==> src/rtl/core_pkg.sv <==
// Shared constants for the 5-stage core: control-word bit positions, the
// bubble control word and the ID/EX register update selector.
package core_pkg;

  localparam int XLEN_DEFAULT = 64;
  localparam int CTRL_W       = 9;

  // id_ctrl = {RegWrite, MemRead, MemWrite, MemtoReg, Branch, ALUSrc, ALUOp[1:0], Jump}
  localparam int CTRL_REGWRITE = 8;
  localparam int CTRL_MEMREAD  = 7;
  localparam int CTRL_MEMWRITE = 6;
  localparam int CTRL_MEMTOREG = 5;
  localparam int CTRL_BRANCH   = 4;
  localparam int CTRL_ALUSRC   = 3;
  localparam int CTRL_ALUOP_HI = 2;
  localparam int CTRL_ALUOP_LO = 1;
  localparam int CTRL_JUMP     = 0;

  localparam logic [CTRL_W-1:0] CTRL_NOP = '0;

  typedef enum logic [1:0] {
    ACT_LOAD  = 2'd0,
    ACT_STALL = 2'd1,
    ACT_FLUSH = 2'd2
  } ex_act_e;

endpackage

==> src/rtl/hazard_detect.sv <==
// Combinational load-use detector: an instruction in ID that reads the
// destination of a load currently in EX must wait one cycle.
module hazard_detect (
  input  logic       ex_valid,
  input  logic       ex_memread,
  input  logic [4:0] ex_rd,
  input  logic       id_valid,
  input  logic [4:0] id_rs1,
  input  logic [4:0] id_rs2,
  input  logic       id_uses_rs1,
  input  logic       id_uses_rs2,
  input  logic       flush,
  output logic       load_use,
  output logic       hazard_stall
);

  logic rs1_hit;
  logic rs2_hit;

  always_comb begin
    rs1_hit      = id_uses_rs1 && (id_rs1 == ex_rd);
    rs2_hit      = id_uses_rs2 && (id_rs2 == ex_rd);
    load_use     = ex_valid && ex_memread && (ex_rd != 5'd0) && id_valid
                   && (rs1_hit || rs2_hit);
    // A pending flush squashes the ID instruction, so holding it is pointless.
    hazard_stall = load_use && !flush;
  end

endmodule

==> src/rtl/id_ex_stage.sv <==
// ID/EX pipeline register with load-use bubble insertion, flush squashing
// and saturating stall/flush event counters.
module id_ex_stage
  import core_pkg::*;
#(
  parameter int XLEN  = XLEN_DEFAULT,
  parameter int CNT_W = 32
) (
  input  logic              clk,
  input  logic              rst_n,
  input  logic              id_valid,
  input  logic [XLEN-1:0]   id_pc,
  input  logic [4:0]        id_rs1,
  input  logic [4:0]        id_rs2,
  input  logic [4:0]        id_rd,
  input  logic              id_uses_rs1,
  input  logic              id_uses_rs2,
  input  logic [XLEN-1:0]   id_rdata1,
  input  logic [XLEN-1:0]   id_rdata2,
  input  logic [XLEN-1:0]   id_imm,
  input  logic [CTRL_W-1:0] id_ctrl,
  input  logic [3:0]        id_funct,
  input  logic              flush,
  output logic              hazard_stall,
  output logic              ID_EX_valid,
  output logic [XLEN-1:0]   ID_EX_PC,
  output logic [4:0]        ID_EX_Rs1,
  output logic [4:0]        ID_EX_Rs2,
  output logic [4:0]        ID_EX_Rd,
  output logic [XLEN-1:0]   ID_EX_Data1,
  output logic [XLEN-1:0]   ID_EX_Data2,
  output logic [XLEN-1:0]   ID_EX_Imm,
  output logic [CTRL_W-1:0] ID_EX_Ctrl,
  output logic [3:0]        ID_EX_Funct,
  output logic [CNT_W-1:0]  stall_cnt,
  output logic [CNT_W-1:0]  flush_cnt
);

  logic              valid_q, valid_d;
  logic [XLEN-1:0]   pc_q, pc_d;
  logic [4:0]        rs1_q, rs1_d;
  logic [4:0]        rs2_q, rs2_d;
  logic [4:0]        rd_q, rd_d;
  logic [XLEN-1:0]   data1_q, data1_d;
  logic [XLEN-1:0]   data2_q, data2_d;
  logic [XLEN-1:0]   imm_q, imm_d;
  logic [CTRL_W-1:0] ctrl_q, ctrl_d;
  logic [3:0]        funct_q, funct_d;
  logic [CNT_W-1:0]  stall_cnt_q, stall_cnt_d;
  logic [CNT_W-1:0]  flush_cnt_q, flush_cnt_d;
  logic              load_use;
  ex_act_e           act;

  hazard_detect u_hazard_detect (
    .ex_valid     (valid_q),
    .ex_memread   (ctrl_q[CTRL_MEMREAD]),
    .ex_rd        (rd_q),
    .id_valid     (id_valid),
    .id_rs1       (id_rs1),
    .id_rs2       (id_rs2),
    .id_uses_rs1  (id_uses_rs1),
    .id_uses_rs2  (id_uses_rs2),
    .flush        (flush),
    .load_use     (load_use),
    .hazard_stall (hazard_stall)
  );

  always_comb begin
    if (flush)         act = ACT_FLUSH;
    else if (load_use) act = ACT_STALL;
    else               act = ACT_LOAD;
  end

  always_comb begin
    valid_d     = valid_q;
    pc_d        = pc_q;
    rs1_d       = rs1_q;
    rs2_d       = rs2_q;
    rd_d        = rd_q;
    data1_d     = data1_q;
    data2_d     = data2_q;
    imm_d       = imm_q;
    ctrl_d      = ctrl_q;
    funct_d     = funct_q;
    stall_cnt_d = stall_cnt_q;
    flush_cnt_d = flush_cnt_q;
    case (act)
      ACT_LOAD: begin
        valid_d = id_valid;
        pc_d    = id_pc;
        rs1_d   = id_rs1;
        rs2_d   = id_rs2;
        rd_d    = id_rd;
        data1_d = id_rdata1;
        data2_d = id_rdata2;
        imm_d   = id_imm;
        // An empty slot must not write registers or memory downstream.
        ctrl_d  = id_valid ? id_ctrl : CTRL_NOP;
        funct_d = id_funct;
      end
      default: begin
        // Bubble: register indices zeroed so forwarding never matches it.
        valid_d = 1'b0;
        rs1_d   = 5'd0;
        rs2_d   = 5'd0;
        rd_d    = 5'd0;
        ctrl_d  = CTRL_NOP;
        if (act == ACT_FLUSH) begin
          if (flush_cnt_q != {CNT_W{1'b1}}) flush_cnt_d = flush_cnt_q + 1'b1;
        end else begin
          if (stall_cnt_q != {CNT_W{1'b1}}) stall_cnt_d = stall_cnt_q + 1'b1;
        end
      end
    endcase
  end

  always_ff @(posedge clk or negedge rst_n) begin
    if (!rst_n) begin
      valid_q     <= 1'b0;
      pc_q        <= '0;
      rs1_q       <= '0;
      rs2_q       <= '0;
      rd_q        <= '0;
      data1_q     <= '0;
      data2_q     <= '0;
      imm_q       <= '0;
      ctrl_q      <= CTRL_NOP;
      funct_q     <= '0;
      stall_cnt_q <= '0;
      flush_cnt_q <= '0;
    end else begin
      valid_q     <= valid_d;
      pc_q        <= pc_d;
      rs1_q       <= rs1_d;
      rs2_q       <= rs2_d;
      rd_q        <= rd_d;
      data1_q     <= data1_d;
      data2_q     <= data2_d;
      imm_q       <= imm_d;
      ctrl_q      <= ctrl_d;
      funct_q     <= funct_d;
      stall_cnt_q <= stall_cnt_d;
      flush_cnt_q <= flush_cnt_d;
    end
  end

  assign ID_EX_valid = valid_q;
  assign ID_EX_PC    = pc_q;
  assign ID_EX_Rs1   = rs1_q;
  assign ID_EX_Rs2   = rs2_q;
  assign ID_EX_Rd    = rd_q;
  assign ID_EX_Data1 = data1_q;
  assign ID_EX_Data2 = data2_q;
  assign ID_EX_Imm   = imm_q;
  assign ID_EX_Ctrl  = ctrl_q;
  assign ID_EX_Funct = funct_q;
  assign stall_cnt   = stall_cnt_q;
  assign flush_cnt   = flush_cnt_q;

endmodule

==> config.mk <==
export PLATFORM = asap7
export DESIGN_NAME = id_ex_stage
export DESIGN_NICKNAME = d
export VERILOG_FILES = /design/src/rtl/core_pkg.sv /design/src/rtl/hazard_detect.sv /design/src/rtl/id_ex_stage.sv
export SDC_FILE = /design/constraint.sdc
export NUM_CORES = 1
export LEC_CHECK = 0
export BUFFER_PORTS_ARGS = -buffer_cell BUFx2_ASAP7_75t_R
export CORE_AREA = 1 1 23.3 23.5
export CORNER = BC
export DETAILED_ROUTE_END_ITERATION = 8
export DIE_AREA = 0 0 24.3 24.5
export PLACE_DENSITY = 0.75
export SLEW_MARGIN = 30
export SYNTH_ARGS = -nofsm -noshare
export SYNTH_HDL_FRONTEND = slang
export SYNTH_SLANG_ARGS = --single-unit
export TNS_END_PERCENT = 20
==> constraint.sdc <==
# times in ps, capacitances in fF
create_clock -name clk -period 239 [get_ports clk]
set_input_delay 35.85 -clock clk [delete_from_list [all_inputs] [get_ports clk]]
set_output_delay 35.85 -clock clk [all_outputs]
set_load 2 [all_outputs]
== Word-level counts from Yosys, hierarchy flattened ==
Index checks and enable logic that the tools add are counted.

* Flip-flop bits (word level): 349
* Input port bits: 290
* Output and inout bits: 350
* Logic and storage cells: 42

* Add/subtract/negate cells: 2
* Equal/unequal tests: 5
* Multiplexer cells: 8
* Bitwise operators: 2
* Reductions and logical operators: 13

{| class="wikitable"
|+ Operators with widths
! operator !! number
|-
| adder 32 x 1 -> 32 bit (second input constant) || 2
|-
| inequality test 32 bit (second input constant) || 2
|-
| two-way mux 9 bit || 2
|-
| two-way mux 5 bit || 3
|-
| == test 5 bit || 2
|-
| logical AND 1 bit || 7
|-
| AND reduction 3 bit || 2
|-
| nonzero test 5 bit || 1
|-
| == test 2 bit (second input constant) || 1
|-
| zero test 2 bit || 1
|-
| two-way mux 1 bit || 2
|-
| two-way mux 2 bit || 1
|-
| NOT 1 bit || 2
|-
| zero test 1 bit || 1
|-
| logical OR 1 bit || 1
|}

== Depth between registers and ports, before layout ==
Gate-level depths: netlist of the first run.

* Depth in word-level cells: 9
* Gate-level depth with buffers: 9
* Mapped depth without buffers: 6

== Hierarchy ==
A second synthesis of the first run with hierarchy kept.

* Cells, all modules: 1530
* Area total of the unflattened synthesis: 225.378 um2

{| class="wikitable"
|+ By module, submodules not included
! module !! times used !! cells each !! area each (um2) !! seq. area each (um2)
|-
| id_ex_stage || 1 || 1511 || 222.884 || 132.299
|-
| hazard_detect || 1 || 19 || 2.493 || 0.000
|}

== Worst setup path after synthesis of the first run ==
OpenSTA, ideal clock, no wires.

* Path kind: reg-to-reg
* From: register flush_cnt_q[1], in the netlist flush_cnt[1]
* To: register flush_cnt_q[12], in the netlist flush_cnt[12]
* Library setup time: 14.7 ps
* Data arrival time: 222.3 ps
* Required time: 224.3 ps
* Slack: 2.0 ps
* Cell stages (with the launch flop): 8
* Buffers on the path: 1
* Clock period less this slack: 237.0 ps
* Path through: DFFASRHQNx1 > OR4x1 > OR4x1 > AO21x1 > BUFx6f > INVx1 > AND4x1 > XNOR2x2

* Word-level cells in the longest chain between the ends: 2
* Elaborated cells on any way between the ends: 3
* Classes of those cells: add/sub (1); eq/ne (1); reduce/logical (1)

{| class="wikitable"
|+ RTL lines
! what !! line !! text
|-
| start, declared || id_ex_stage.sv:50 || <nowiki>logic [CNT_W-1:0] flush_cnt_q, flush_cnt_d;</nowiki>
|-
| start signal, assigned || id_ex_stage.sv:143 || <nowiki>flush_cnt_q <= flush_cnt_d;</nowiki>
|-
| branches (longest 2 deep; another with adder 32 x 1 -> 32 bit) || - ||
|}

Parallel ways; which one is timed is not known.
A chain may end at the register's enable or synchronous reset.

== Worst setup path in the final report of the first run ==
* From: register rd_q[2], in the netlist ID_EX_Rd[2]
* To: register data2_q[34], in the netlist ID_EX_Data2[34]

* Word-level cells in the longest chain between the ends: 7
* Elaborated cells on any way between the ends: 12
* Classes of those cells: eq/ne (2); mux (2); reduce/logical (8)

{| class="wikitable"
|+ RTL lines
! what !! line !! text
|-
| start, declared || id_ex_stage.sv:43 || <nowiki>logic [4:0] rd_q, rd_d;</nowiki>
|-
| start signal, assigned || id_ex_stage.sv:136 || <nowiki>rd_q <= rd_d;</nowiki>
|-
| == test 5 bit, or another cell as far along || hazard_detect.sv:21 || <nowiki>rs1_hit = id_uses_rs1 && (id_rs1 == ex_rd);</nowiki>
|-
| logical AND 1 bit, on equally long branches || hazard_detect.sv:21, hazard_detect.sv:22, hazard_detect.sv:23 ||
|-
| logical OR 1 bit / logical AND 1 bit (equally long branches) || hazard_detect.sv:24, hazard_detect.sv:23 ||
|-
| logical AND 1 bit * || hazard_detect.sv:24 || <nowiki>&& (rs1_hit || rs2_hit);</nowiki>
|-
| two-way mux 1 bit * || id_ex_stage.sv:70 || <nowiki>else if (load_use) act = ACT_STALL;</nowiki>
|-
| two-way mux 2 bit * || id_ex_stage.sv:69 || <nowiki>if (flush) act = ACT_FLUSH;</nowiki>
|-
| zero test 2 bit * || id_ex_stage.sv:87 || <nowiki>case (act)</nowiki>
|-
| end signal, assigned || id_ex_stage.sv:138 || <nowiki>data2_q <= data2_d;</nowiki>
|-
| end, declared || id_ex_stage.sv:45 || <nowiki>logic [XLEN-1:0] data2_q, data2_d;</nowiki>
|}

Every way passes the cells marked *; elsewhere a longest branch is shown, timed or not.

==> results of run 1 <==
## power by group
part	switching, mW	total [mW]	internal [mW]
registers	0.0810	2.14	2.05
logic	0.679	1.43	0.750
clock network	0.788	1.61	0.820
## registers in the layout (all words and copies together), names as in the netlist
name and flops:
ID_EX_PC 64, ID_EX_valid 1, ID_EX_Rs2 5, ID_EX_Data1 64
flush_cnt 32, ID_EX_Data2 64, ID_EX_Funct 4, ID_EX_Ctrl 9
ID_EX_Rs1 5, ID_EX_Imm 64, ID_EX_Rd 5, stall_cnt 32
## what timing repair did
| item | 4_1_cts | 5_1_grt |
|---|---|---|
| hold buffers | 336 | 19 |
| hold endpoints to repair | 327 | 19 |
| gates cloned | 3 | 5 |
| setup buffers | 1 | 8 |
| pin swaps | 17 | 10 |
| gates resized for setup | 20 | 24 |
| endpoints found under the setup margin | 213 | 297 |
## kinds of logic (layout without fill, tap and decap cells)
group	Yosys count	count (layout)	share of synthesized area [%]
buffers and inverters	427	1487	9.63
AND/OR/NAND/NOR	409	409	16.2
flip-flops	349	349	57.6
AO/OA/AOI/OAI	288	288	13.0
XOR/XNOR	49	49	3.57
other	1	349	0.0190
## critical path, cell delays in order, from the launching register on
cell                     delay (ps)
DFFASRHQNx1_ASAP7_75t_R          53
XOR2x2_ASAP7_75t_R               30
AND5x1_ASAP7_75t_R               25
AO22x2_ASAP7_75t_R               19
BUFx3_ASAP7_75t_R                13
AO21x2_ASAP7_75t_R               21
BUFx3_ASAP7_75t_R                22
BUFx12f_ASAP7_75t_R              19
OR2x2_ASAP7_75t_R                16
OA21x2_ASAP7_75t_R               16
## routing by layer
metal	vias up	global-route usage, %	wire, um
M7	-	0	0
M2	10416	28.7	2070
M1	6999	-	-
M3	2008	26.9	3230
M5	2	3.44	358
M4	380	6.04	1140
M6	0	0	0
## area by class of cell
cell class                      instances  area, sq um
Tie cell                              349         15.3
Inverter                              363         15.9
Sequential cell                       349          132
Multi-Input combinational cell        746         75.7
Timing Repair Buffer                 1091         84.8
Clock buffer                           25         6.78
Clock inverter                          8        0.962
Fill cell                            2191          162
Tap cell                              166         4.84
## layout by cell type, fill, tap and decap left out, types with 23 or more instances in the layout
| cell type | n |
|---|---|
| BUFx2_ASAP7_75t_R | 993 |
| INVx1_ASAP7_75t_R | 360 |
| DFFASRHQNx1_ASAP7_75t_R | 349 |
| TIEHIx1_ASAP7_75t_R | 349 |
| OR2x2_ASAP7_75t_R | 269 |
| OA21x2_ASAP7_75t_R | 264 |
| BUFx3_ASAP7_75t_R | 56 |
| BUFx6f_ASAP7_75t_R | 32 |
| AND2x2_ASAP7_75t_R | 27 |
| OR4x1_ASAP7_75t_R | 25 |
| XNOR2x1_ASAP7_75t_R | 23 |
## stage by stage
step	utilization (%)	setup WS [ps]	std cells	cell area, sq um	setup TNS (ps)
floorplan	-	1.99	1871	245	0
global placement	60.0	-0.687	2693	299	-6.44
detailed placement	60.0	-4.26	2693	299	-146
CTS	66.7	-18.9	3066	333	-2982
global route	67.5	-32.6	3097	337	-7141
finish	67.5	-27.7	3097	337	-5903
## how the worst min path moves through the flow
stage | startpoint | slack [ps] | endpoint
after detailed placement | stall_cnt[21]$_DFFE_PN0P_ | 42 | stall_cnt[21]$_DFFE_PN0P_
after floorplan | rst_n | 19 | ID_EX_Ctrl[0]$_DFF_PN0_
after CTS | id_pc[10] | 0.02 | ID_EX_PC[10]$_DFFE_PN0P_
final | rst_n | -0.8 | ID_EX_Ctrl[7]$_DFF_PN0_
after global placement | stall_cnt[23]$_DFFE_PN0P_ | 41 | stall_cnt[23]$_DFFE_PN0P_
after global routing | id_imm[31] | -1 | ID_EX_Imm[31]$_DFFE_PN0P_
==> impl_summary.txt, run 1 <==
----------------------------------------------------
[Worst setup path]
  Source of the critical timing path ... ID_EX_Rd[2]$_DFF_PN0_
  Crit path arrival time ... 316 ps
  Reg2reg setup slack ... -28 ps
  Setup Crit Path Kind ... reg -> reg
  CP endpoint kind ... register
  Last element of the critical path ... ID_EX_Data2[34]$_DFFE_PN0P_
  End of the worst register-to-register path ... ID_EX_Data2[34]$_DFFE_PN0P_
  Required time of the critical path ... 288 ps
  Reg2reg path depth ... 9
  Largest fanout on the critical path ... 14
  Type of element launching the critical path ... register
  Reg-to-reg critical path startpoint ... ID_EX_Rd[2]$_DFF_PN0_

[GRT]
  Wire length of the first global-routing pass ... 10.0 mm
  Largest net degree at the start of global routing ... 48
  Remaining global-route overflow ... 0
  Total GRT Usage ... roughly an eighth
  Number of global-route vias before repair ... ~18000

[STA]
  Hold Vio Cnt, Final ... 5
  Hold_ws ... -0.843 ps
  Slew margin rel. ... about half
  Final max-slew violation count ... 0
  Maximum clock skew at final layout ... 10.1 ps
  Fmax achieved ... 3.75 GHz
  Unrepaired setup endpoints after global routing ... yes
  Actual slew at the worst max-slew pin ... 157 ps
  Minimum setup slack in the final design ... -27.7 ps
  Final worst-path cycle share ... 112%
  Final min period ... ~270 ps
  Number of setup violations in the final report ... 293

[Power and ir drop]
  Maximum ir drop on the vdd rail ... about 0.0095 V
  Leakage power of the design ... 182 nW
  Total design power ... about 5.2 mW
  Power per cell area ... 15400 mW/mm^2

[Placement]
  I/O Buffers ... between 600 and 700
  Last weighted congestion value of the routability-driven placer ... 0.614
  Placed wire-length estimate ... 4.84 mm

[Cells and area]
  NumNets Final ... 3209
  Layout area overhead ... 46.5%
  Diode count ... 0
  Ratio of cells with drive above 1 in the final layout ... 59.6%

[CTS]
  Number of sinks on the clock net ... 349
  CTS tree ... built
  Number of buffers on the longest clock path ... 3
  Clock latency on the worst-skew pair ... 71 ps
  CTS H-Tree Depth ... 1
  Clock-pin transition on the worst setup and hold timing paths ... 18 ps
  TritonCTS buffer count ... 19
  Cell at the root of the clock tree ... BUFx8_ASAP7_75t_R

[Synth]
  Gate Count Post-Synth ... 1523
  Cell area after technology mapping ... 230 sq um
  Prevailing post-synth register cell ... DFFASRHQNx1_ASAP7_75t_R
  Number of register bits inferred by synthesis ... 349
  Top cell types by occurrence after synthesis ... 360 x INVx1_ASAP7_75t_R, 349 x DFFASRHQNx1_ASAP7_75t_R, 269 x OR2x2_ASAP7_75t_R, 264 x OA21x2_ASAP7_75t_R, 30 x BUFx3_ASAP7_75t_R
  Sequential-to-total area share from yosys stat ... 57.6%
  Most common cell in the synthesized netlist ... INVx1_ASAP7_75t_R
  Yosys cell types ... 33
  Total number of yosys warnings ... 1
  Most area-hungry cell type in the Yosys netlist ... DFFASRHQNx1_ASAP7_75t_R
  Cells taking the most area after synthesis ... DFFASRHQNx1_ASAP7_75t_R 58%, OA21x2_ASAP7_75t_R 12%, OR2x2_ASAP7_75t_R 10%
  Post-Syn Area per Cell ... between 0.15 and 0.2 sq um
  Synth top area share ... 57.6%
  Asr flop ratio synth ... 100%

[Route]
  Residual DRC ... 0
  Drt first pass iters ... 4
  Residual antenna-violating net count after detailed routing ... 0
  Overall routed net length ... about 6.8 mm
  Average wire length per cell after detail routing ... 2.20 um
  Iteration-0 DRC count of the detailed router ... around 340
  Via count ... between 15000 and 20000
  Average vias per placed instance ... 6.39

[Die]
  Count of boundary I/O pins ... 640
  Number of cell rows ... 83
  Area of the die ... 595 sq um
  Chip Width ... 24.3 um
  Initial core utilization ... 46.1%
  Floorplan core area ... ~500 sq um
  Vertical extent of the die ... between 20 and 25 um

[Job]
  Max-cap violations ... 0

[Worst hold path]
  Type of the worst min-delay path ... in -> async

[Outcome]
  Status ... complete, but fails checks
  Violated checks ... hold timing, setup timing

----------------------------------------------------
No activity file was read; power rests on OpenSTA's default activity.
==> inputs of run 2 (changes only) <==
CELL_PAD_IN_SITES_DETAIL_PLACEMENT = 0   (was unset)
CELL_PAD_IN_SITES_GLOBAL_PLACEMENT = 2   (was unset)
CORE_AREA = 1 1 28.8 29   (was 1 1 23.3 23.5)
DIE_AREA = 0 0 29.8 30   (was 0 0 24.3 24.5)
PLACE_DENSITY = 0.76   (was 0.75)
==> impl_summary.txt, run 2 (synthesis gave the netlist of run 1 again) <==
----------------------------------------------------
[Worst hold path]
  Number of stages on the worst hold path ... 4
  Type of the worst min-delay path ... in -> reg (was in -> async)
  Endpoint with the worst hold slack ... ID_EX_Data2[11]$_DFFE_PN0P_
  Start point of the worst min-delay path ... id_rdata2[11]

[Worst setup path]
  Gate family responsible for the most delay along the worst path ... buffers and inverters (was compound AO/OA/AOI/OAI gates)
  Crit path arrival time ... 319 ps (was 316 ps)
  End of the worst register-to-register path ... ID_EX_PC[23]$_DFFE_PN0P_ (was ID_EX_Data2[34]$_DFFE_PN0P_)
  Setup Crit Path Kind ... reg -> reg (unchanged)
  Source of the critical timing path ... ID_EX_Rd[2]$_DFF_PN0_ (unchanged)
  Reg2reg path depth ... 10 (was 9)
  Most frequent cell on the critical path ... BUFx3_ASAP7_75t_R (unchanged)
  Type of element launching the critical path ... register (unchanged)
  Number of buffer and inverter instances along the worst setup path ... 4 (was 3)
  CP endpoint kind ... register (unchanged)
  Reg2reg setup slack ... -28 ps (about the same)
  Largest fanout on the critical path ... 12 (was 14)
  Required time of the critical path ... 291 ps (was 288 ps)
  Cells along the critical path ... XOR2x2 -> AND5x1 -> AO22x2 -> BUFx3 -> AO21x2 -> BUFx3 -> BUFx3 -> BUFx4f -> OR2x2 -> OA21x2 (was XOR2x2 -> AND5x1 -> AO22x2 -> BUFx3 -> AO21x2 -> BUFx3 -> BUFx12f -> OR2x2 -> OA21x2)
  Slowest cell on the critical path ... DFFASRHQNx1_ASAP7_75t_R (unchanged)
  Reg-to-reg critical path startpoint ... ID_EX_Rd[2]$_DFF_PN0_ (unchanged)
  Delay of the slowest critical-path stage ... 50 ps (was 53 ps)

[Outcome]
  Violated checks ... setup timing (was hold timing, setup timing)
  Status ... complete, but fails checks (unchanged)

[Cells and area]
  Filler cells ... 3965 (was 2191)
  Layout area overhead ... 57.5% (was 46.5%)
  NumNets Final ... 3456 (was 3209)
  Diode count ... 0 (unchanged)
  Final non-filler cell area ... 362 sq um (was 337 sq um)
  Final Util ... 46.8% (was 67.5%)
  Commonest cells after routing, fill and taps aside ... 1206 x BUFx2_ASAP7_75t_R, 360 x INVx1_ASAP7_75t_R, 349 x DFFASRHQNx1_ASAP7_75t_R, 349 x TIEHIx1_ASAP7_75t_R, 269 x OR2x2_ASAP7_75t_R (was 993 x BUFx2_ASAP7_75t_R, 360 x INVx1_ASAP7_75t_R, 349 x DFFASRHQNx1_ASAP7_75t_R, 349 x TIEHIx1_ASAP7_75t_R, 269 x OR2x2_ASAP7_75t_R)
  Ratio of cells with drive above 1 in the final layout ... 62.8% (was 59.6%)
  Commonest non-fill, non-tap cell in the layout ... BUFx2_ASAP7_75t_R (unchanged)

[GRT]
  Wire length of the first global-routing pass ... 10.7 mm (was 10.0 mm)
  Total GRT Usage ... 9.38% (was 13.2%)
  Number of global-route vias before repair ... 19252 (was 18494)
  Largest net degree at the start of global routing ... 72 (was 48)
  Remaining global-route overflow ... 0 (unchanged)

[Route]
  Via count ... 20174 (was 19805)
  Iteration-0 DRC count of the detailed router ... 215 (was 343)
  M4 WL post-DR ... 959 um (was 1.14 mm)
  Residual DRC ... 0 (unchanged)
  Average wire length per cell after detail routing ... 2.12 um (was 2.20 um)
  Drt first pass iters ... 4 (unchanged)
  Overall routed net length ... 7.29 mm (was 6.80 mm)
  M3 Routed Length ... 3.28 mm (was 3.23 mm)
  Wire length on M2 ... 2.73 mm (was 2.07 mm)
  Residual antenna-violating net count after detailed routing ... 0 (unchanged)
  Average vias per placed instance ... 5.87 (was 6.39)

[Power and ir drop]
  Maximum ir drop on the vdd rail ... 0.00671 V (was 0.00953 V)
  Leakage power of the design ... 199 nW (was 182 nW)
  Power per cell area ... 15000 mW/mm^2 (was 15400 mW/mm^2)

[STA]
  Fmax achieved ... 3.74 GHz (was 3.75 GHz)
  Maximum clock skew at final layout ... 8.08 ps (was 10.1 ps)
  Hold Vio Cnt, Final ... 0 (was 5)
  Minimum setup slack in the final design ... -28.1 ps (was -27.7 ps)
  Number of setup violations in the final report ... 289 (was 293)
  Actual slew at the worst max-slew pin ... 117 ps (was 157 ps)
  Slew margin rel. ... 63.5% (was 50.9%)
  Unrepaired setup endpoints after global routing ... yes (unchanged)
  Final min period ... 267 ps (about the same)
  Final max-slew violation count ... 0 (unchanged)
  Final worst-path cycle share ... 112% (about the same)

[Job]
  Max-cap violations ... 0 (unchanged)

[Die]
  Count of boundary I/O pins ... 640 (unchanged)
  Area of the die ... 894 sq um (was 595 sq um)
  Chip Width ... 29.8 um (was 24.3 um)
  Number of cell rows ... 103 (was 83)
  Initial core utilization ... 29.7% (was 46.1%)
  Vertical extent of the die ... 30 um (was 24.5 um)
  Floorplan core area ... 772 sq um (was 499 sq um)

[CTS]
  Clock-pin transition on the worst setup and hold timing paths ... 14 ps (was 18 ps)
  Cell at the root of the clock tree ... BUFx8_ASAP7_75t_R (unchanged)
  Number of sinks on the clock net ... 349 (unchanged)
  Number of buffers on the longest clock path ... 3 (unchanged)
  CTS H-Tree Depth ... 1 (unchanged)
  CTS tree ... built (unchanged)
  Clock latency on the worst-skew pair ... 71 ps (about the same)
  TritonCTS buffer count ... 20 (was 19)

[Placement]
  Last weighted congestion value of the routability-driven placer ... 0.563 (was 0.614)
  I/O Buffers ... 639 (unchanged)
  Placed wire-length estimate ... 5.28 mm (was 4.84 mm)
  Total placed instance area ... 303 sq um (was 299 sq um)

----------------------------------------------------
-- run 2: cell count changes in the layout (fill, tap and decap cells not counted), sizes merged --
| cell | delta |
|---|---|
| NOR2 | +1 |
| INV | -3 |
| CKINVDC | -1 |
| BUF | +252 |
-- run 2: how the worst max path moves through the flow --
stage,end,slack (ps),cells past startpoint
floorplan,flush_cnt[12]$_DFFE_PN0P_,2,7
global placement,ID_EX_Data1[62]$_DFFE_PN0P_,-10,8
detailed placement,ID_EX_Ctrl[6]$_DFF_PN0_,-13,8
CTS,hazard_stall,-31,6
global route,hazard_stall,-37,6
finish,ID_EX_PC[23]$_DFFE_PN0P_,-28,10
-- run 2: layer usage --
| layer | GRT usage, % | share of wire (%) | vias to the layer above |
|---|---|---|---|
| M1 | - | - | 7499 |
| M2 | 21.1 | 37 | 10990 |
| M3 | 18.3 | 45 | 1336 |
| M4 | 4.55 | 13 | 347 |
| M5 | 2.20 | 4.3 | 2 |
| M6 | 0 | 0 | 0 |
| M7 | 0 | 0 | - |
-- run 2: repair_timing --
| item | in CTS | in global routing |
|---|---|---|
| setup endpoints to repair | 269 | 310 |
| cloned | 11 | 10 |
| pin swaps | 20 | 36 |
| hold buffers | 553 | 12 |
| resized for setup | 54 | 45 |
| setup buffers | 9 | 12 |
| endpoints found under the hold margin | 320 | 12 |
-- run 2: power by group --
part	internal, mW	switching, mW
clock	0.963	0.794
combinational	0.840	0.700
sequential	2.06	0.0773
total	3.86	1.57
-- run 2: cell type report --
cell class / instances / area [sq um] / share of cell area, %
sequential: 349 / 132 / 36.6
timing repair buffer: 1336 / 106 / 29.4
multi-input combinational: 747 / 75.8 / 21.0
inverter: 363 / 15.9 / 4.40
tie: 349 / 15.3 / 4.22
clock buffer: 32 / 8.16 / 2.26
tap: 258 / 7.52 / 2.08
clock inverter: 4 / 0.321 / 0.0887
-- run 2: worst min-delay path: cells and delay by family --
| kind | cells | cell delay [ps] |
|---|---|---|
| AOI/OAI and AO/OA | 1 | 11 |
| buffers and inverters | 2 | 24 |
| and+or+nand+nor | 1 | 15 |
-- run 2: through the flow --
step                TNS (ps)  hold slack, ps  std cells  setup WS, ps  total power [mW]
floorplan                  0            18.9       1871          1.99              2.92
global placement       -1266            33.6       2795         -10.1              3.44
detailed placement     -1698            33.8       2795         -13.1              3.44
CTS                    -3572          0.0565       3404         -30.9              5.43
global route           -7327          -0.551       3438         -36.9              5.60
finish                 -4683            3.31       3438         -28.1              5.43
==> inputs of run 3 (changes only) <==
CORE_AREA = 1 1 29 29.2   (was 1 1 28.8 29)
CTS_CLUSTER_SIZE = 8   (was unset)
DIE_AREA = 0 0 30 30.2   (was 0 0 29.8 30)
PLACE_DENSITY = 0.74   (was 0.76)
SLEW_MARGIN = unset   (was 30)
SYNTH_HIERARCHICAL = 1   (was unset)
SYNTH_MINIMUM_KEEP_SIZE = 0   (was unset)
==> impl_summary.txt, run 3 <==
----------------------------------------------------
[CTS]
  Number of buffers on the longest clock path ... 3 (unchanged)
  TritonCTS buffer count ... 49 (was 20)
  Cell at the root of the clock tree ... BUFx8_ASAP7_75t_R (unchanged)
  Number of sinks on the clock net ... 349 (unchanged)
  Clock latency on the worst-skew pair ... 74 ps (was 71 ps)
  CTS H-Tree Depth ... 2 (was 1)
  Clock-pin transition on the worst setup and hold timing paths ... 8 ps (was 14 ps)
  CTS tree ... built (unchanged)

[Placement]
  Worst-case setup slack after placement ... -26.7 ps (was -13.1 ps)
  Placed wire-length estimate ... 5.58 mm (was 5.28 mm)
  Last weighted congestion value of the routability-driven placer ... 0.581 (was 0.563)
  I/O Buffers ... 639 (unchanged)
  Total placed instance area ... 303 sq um (about the same)

[STA]
  Maximum clock skew at final layout ... 8.45 ps (was 8.08 ps)
  Number of setup violations in the final report ... 308 (was 289)
  Unrepaired setup endpoints after global routing ... yes (unchanged)
  Minimum setup slack in the final design ... -34.1 ps (was -28.1 ps)
  Final sum of negative setup slack ... -7017 ps (was -4683 ps)
  Hold Vio Cnt, Final ... 0 (unchanged)
  Fmax achieved ... 3.66 GHz (was 3.74 GHz)
  Slew margin rel. ... 59.9% (was 63.5%)
  Final max-slew violation count ... 0 (unchanged)
  Final worst-path cycle share ... 114% (was 112%)
  Actual slew at the worst max-slew pin ... 128 ps (was 117 ps)
  Final min period ... 273 ps (was 267 ps)

[Cells and area]
  Filler cells ... 4087 (was 3965)
  Layout area overhead ... 66.9% (was 57.5%)
  Final non-filler cell area ... 376 sq um (was 362 sq um)
  Ratio of cells with drive above 1 in the final layout ... 55.7% (was 62.8%)
  NumNets Final ... 3550 (was 3456)
  Commonest cells after routing, fill and taps aside ... 1227 x BUFx2_ASAP7_75t_R, 351 x INVx1_ASAP7_75t_R, 349 x DFFASRHQNx1_ASAP7_75t_R, 349 x TIEHIx1_ASAP7_75t_R, 263 x AO21x1_ASAP7_75t_R (was 1206 x BUFx2_ASAP7_75t_R, 360 x INVx1_ASAP7_75t_R, 349 x DFFASRHQNx1_ASAP7_75t_R, 349 x TIEHIx1_ASAP7_75t_R, 269 x OR2x2_ASAP7_75t_R)
  Commonest non-fill, non-tap cell in the layout ... BUFx2_ASAP7_75t_R (unchanged)
  Diode count ... 0 (unchanged)

[Synth]
  Cell area after technology mapping ... 225 sq um (was 230 sq um)
  Top cell types by occurrence after synthesis ... 357 x INVx1_ASAP7_75t_R, 349 x DFFASRHQNx1_ASAP7_75t_R, 288 x AND2x2_ASAP7_75t_R, 263 x AO21x1_ASAP7_75t_R, 62 x BUFx2_ASAP7_75t_R (was 360 x INVx1_ASAP7_75t_R, 349 x DFFASRHQNx1_ASAP7_75t_R, 269 x OR2x2_ASAP7_75t_R, 264 x OA21x2_ASAP7_75t_R, 30 x BUFx3_ASAP7_75t_R)
  Asr flop ratio synth ... 100% (unchanged)
  Most area-hungry cell type in the Yosys netlist ... DFFASRHQNx1_ASAP7_75t_R (unchanged)
  Synth top area share ... 58.7% (was 57.6%)
  Most common cell in the synthesized netlist ... INVx1_ASAP7_75t_R (unchanged)
  Total number of yosys warnings ... 33 (was 1)
  Yosys cell types ... 33 (unchanged)
  Gate Count Post-Synth ... 1530 (was 1523)
  Number of register bits inferred by synthesis ... 349 (unchanged)
  Post-Syn Area per Cell ... 0.147 sq um (was 0.151 sq um)
  Cells taking the most area after synthesis ... DFFASRHQNx1_ASAP7_75t_R 59%, AND2x2_ASAP7_75t_R 11%, AO21x1_ASAP7_75t_R 10% (was DFFASRHQNx1_ASAP7_75t_R 58%, OA21x2_ASAP7_75t_R 12%, OR2x2_ASAP7_75t_R 10%)
  Prevailing post-synth register cell ... DFFASRHQNx1_ASAP7_75t_R (unchanged)
  Sequential-to-total area share from yosys stat ... 58.7% (was 57.6%)

[Die]
  Number of cell rows ... 104 (was 103)
  Vertical extent of the die ... 30.2 um (was 30 um)
  Initial core utilization ... 28.7% (was 29.7%)
  Floorplan core area ... 785 sq um (was 772 sq um)
  Area of the die ... 906 sq um (was 894 sq um)
  Chip Width ... 30 um (was 29.8 um)
  Count of boundary I/O pins ... 640 (unchanged)

[Worst setup path]
  Largest fanout on the critical path ... 3 (was 12)
  Type of element launching the critical path ... register (unchanged)
  Required time of the critical path ... 295 ps (was 291 ps)
  Crit path arrival time ... 329 ps (was 319 ps)
  Reg2reg path depth ... 11 (was 10)
  Setup Crit Path Kind ... reg -> reg (unchanged)
  CP endpoint kind ... register (unchanged)

[Route]
  Residual antenna-violating net count after detailed routing ... 0 (unchanged)
  Overall routed net length ... 7.61 mm (was 7.29 mm)
  Via count ... 20738 (was 20174)
  M4 WL post-DR ... 931 um (was 959 um)
  M3 Routed Length ... 3.58 mm (was 3.28 mm)
  Average vias per placed instance ... 5.89 (was 5.87)
  Drt first pass iters ... 4 (unchanged)
  Average wire length per cell after detail routing ... 2.16 um (was 2.12 um)
  Iteration-0 DRC count of the detailed router ... 288 (was 215)
  Wire length on M2 ... 2.70 mm (was 2.73 mm)
  Residual DRC ... 0 (unchanged)

[Power and ir drop]
  Maximum ir drop on the vdd rail ... 0.00593 V (was 0.00671 V)
  Power per cell area ... 17100 mW/mm^2 (was 15000 mW/mm^2)
  Total design power ... 6.42 mW (was 5.43 mW)
  Leakage power of the design ... 208 nW (was 199 nW)

[Outcome]
  Status ... complete, but fails checks (unchanged)
  Violated checks ... setup timing (unchanged)

[Worst hold path]
  Number of stages on the worst hold path ... 4 (unchanged)
  Type of the worst min-delay path ... in -> reg (unchanged)

[GRT]
  Number of global-route vias before repair ... 20145 (was 19252)
  Remaining global-route overflow ... 0 (unchanged)
  Wire length of the first global-routing pass ... 11.2 mm (was 10.7 mm)
  Largest net degree at the start of global routing ... 50 (was 72)
  Total GRT Usage ... 9.78% (was 9.38%)

[Job]
  Max-cap violations ... 0 (unchanged)

----------------------------------------------------
run 3: changes by cell type in the layout (fill, tap and decap cells not counted), sizes merged, moves of 6 or more:
cell	previous run	this run
AND2	29	288
XNOR2	42	52
OR2	269	10
BUF	1368	1445
INV	367	358
AO21	4	263
XOR2	7	0
OA21	264	6
OR3	22	30
OR5	5	11
run 3: where the power goes:
part           internal, mW  leakage [nW]  switching [mW]  total, mW
sequential             1.96          40.6          0.0691       2.02
clock                  1.88          16.1           0.973       2.86
combinational         0.824           152           0.713       1.54
run 3: cell type report:
| cell class | count | area, sq um | share of cell area, % |
|---|---|---|---|
| clock inverters | 1 | 0.146 | 0.0388 |
| multi-input cells | 761 | 77.0 | 20.5 |
| flip-flops and latches | 349 | 132 | 35.2 |
| repair buffers | 1393 | 112 | 29.9 |
| clock buffers | 52 | 15.9 | 4.22 |
| inverters | 357 | 15.7 | 4.17 |
| well taps | 261 | 7.61 | 2.02 |
| tie cells | 349 | 15.3 | 4.06 |
run 3: path summary, 6_finish.rpt:
kind / start / to / slack, ps
worst max-delay path: ID_EX_Rd[4]$_DFF_PN0_ / stall_cnt[29]$_DFFE_PN0P_ / -34
worst min-delay path: id_rs1[3] / ID_EX_Rs1[3]$_DFF_PN0_ / 5
worst max register to register: ID_EX_Rd[4]$_DFF_PN0_ / stall_cnt[29]$_DFFE_PN0P_ / -34
worst min register to register: flush_cnt[31]$_DFFE_PN0P_ / flush_cnt[31]$_DFFE_PN0P_ / 45
max in group asynchronous: rst_n / ID_EX_Data1[8]$_DFFE_PN0P_ / 165
min in group asynchronous: rst_n / ID_EX_PC[47]$_DFFE_PN0P_ / 12
run 3: worst max-delay path, stage by stage, from the launching register on:
cell,delay (ps)
DFFASRHQNx1_ASAP7_75t_R,41
INVx2_ASAP7_75t_R,12
XNOR2x2_ASAP7_75t_R,22
AND4x1_ASAP7_75t_R,20
AO32x1_ASAP7_75t_R,21
AND2x4_ASAP7_75t_R,18
INVx2_ASAP7_75t_R,4
OR5x1_ASAP7_75t_R,31
OR3x2_ASAP7_75t_R,27
OR3x2_ASAP7_75t_R,28
NOR2x2_ASAP7_75t_R,11
XNOR2x1_ASAP7_75t_R,16
run 3: logic make-up after synthesis:
logic type / Yosys count / share of synthesized area, %
other cells: 1 / 0.0194
xor+xnor: 52 / 3.78
compound gates: 286 / 11.4
flops: 349 / 58.7
simple gates: 422 / 17.1
buf+inv: 420 / 9.00
run 3: routing by layer:
layer / global-route usage (%) / vias to the layer above
M1: - / 7704
M2: 21.0 / 11178
M3: 19.7 / 1405
M4: 4.60 / 449
M5: 2.73 / 2
M6: 0 / 0
M7: 0 / -
run 3: per-stage QoR:
step | hold slack, ps | util (%) | cells
floorplan | 18.9 | - | 1878
finish | 4.93 | 47.9 | 3523
global route | 0.0946 | 47.9 | 3523
CTS | -7.39 | 46.9 | 3496
detailed placement | 39.0 | 38.6 | 2837
global placement | 38.8 | 38.6 | 2837
run 3: repair_timing:
item                                    in CTS  in global routing
pin swaps                                   37                 49
hold buffers                               583                  7
endpoints found under the setup margin     306                311
resized for setup                           69                101
cloned                                       8                 11
hold endpoints to repair                   338                  7
setup buffers                               15                 12
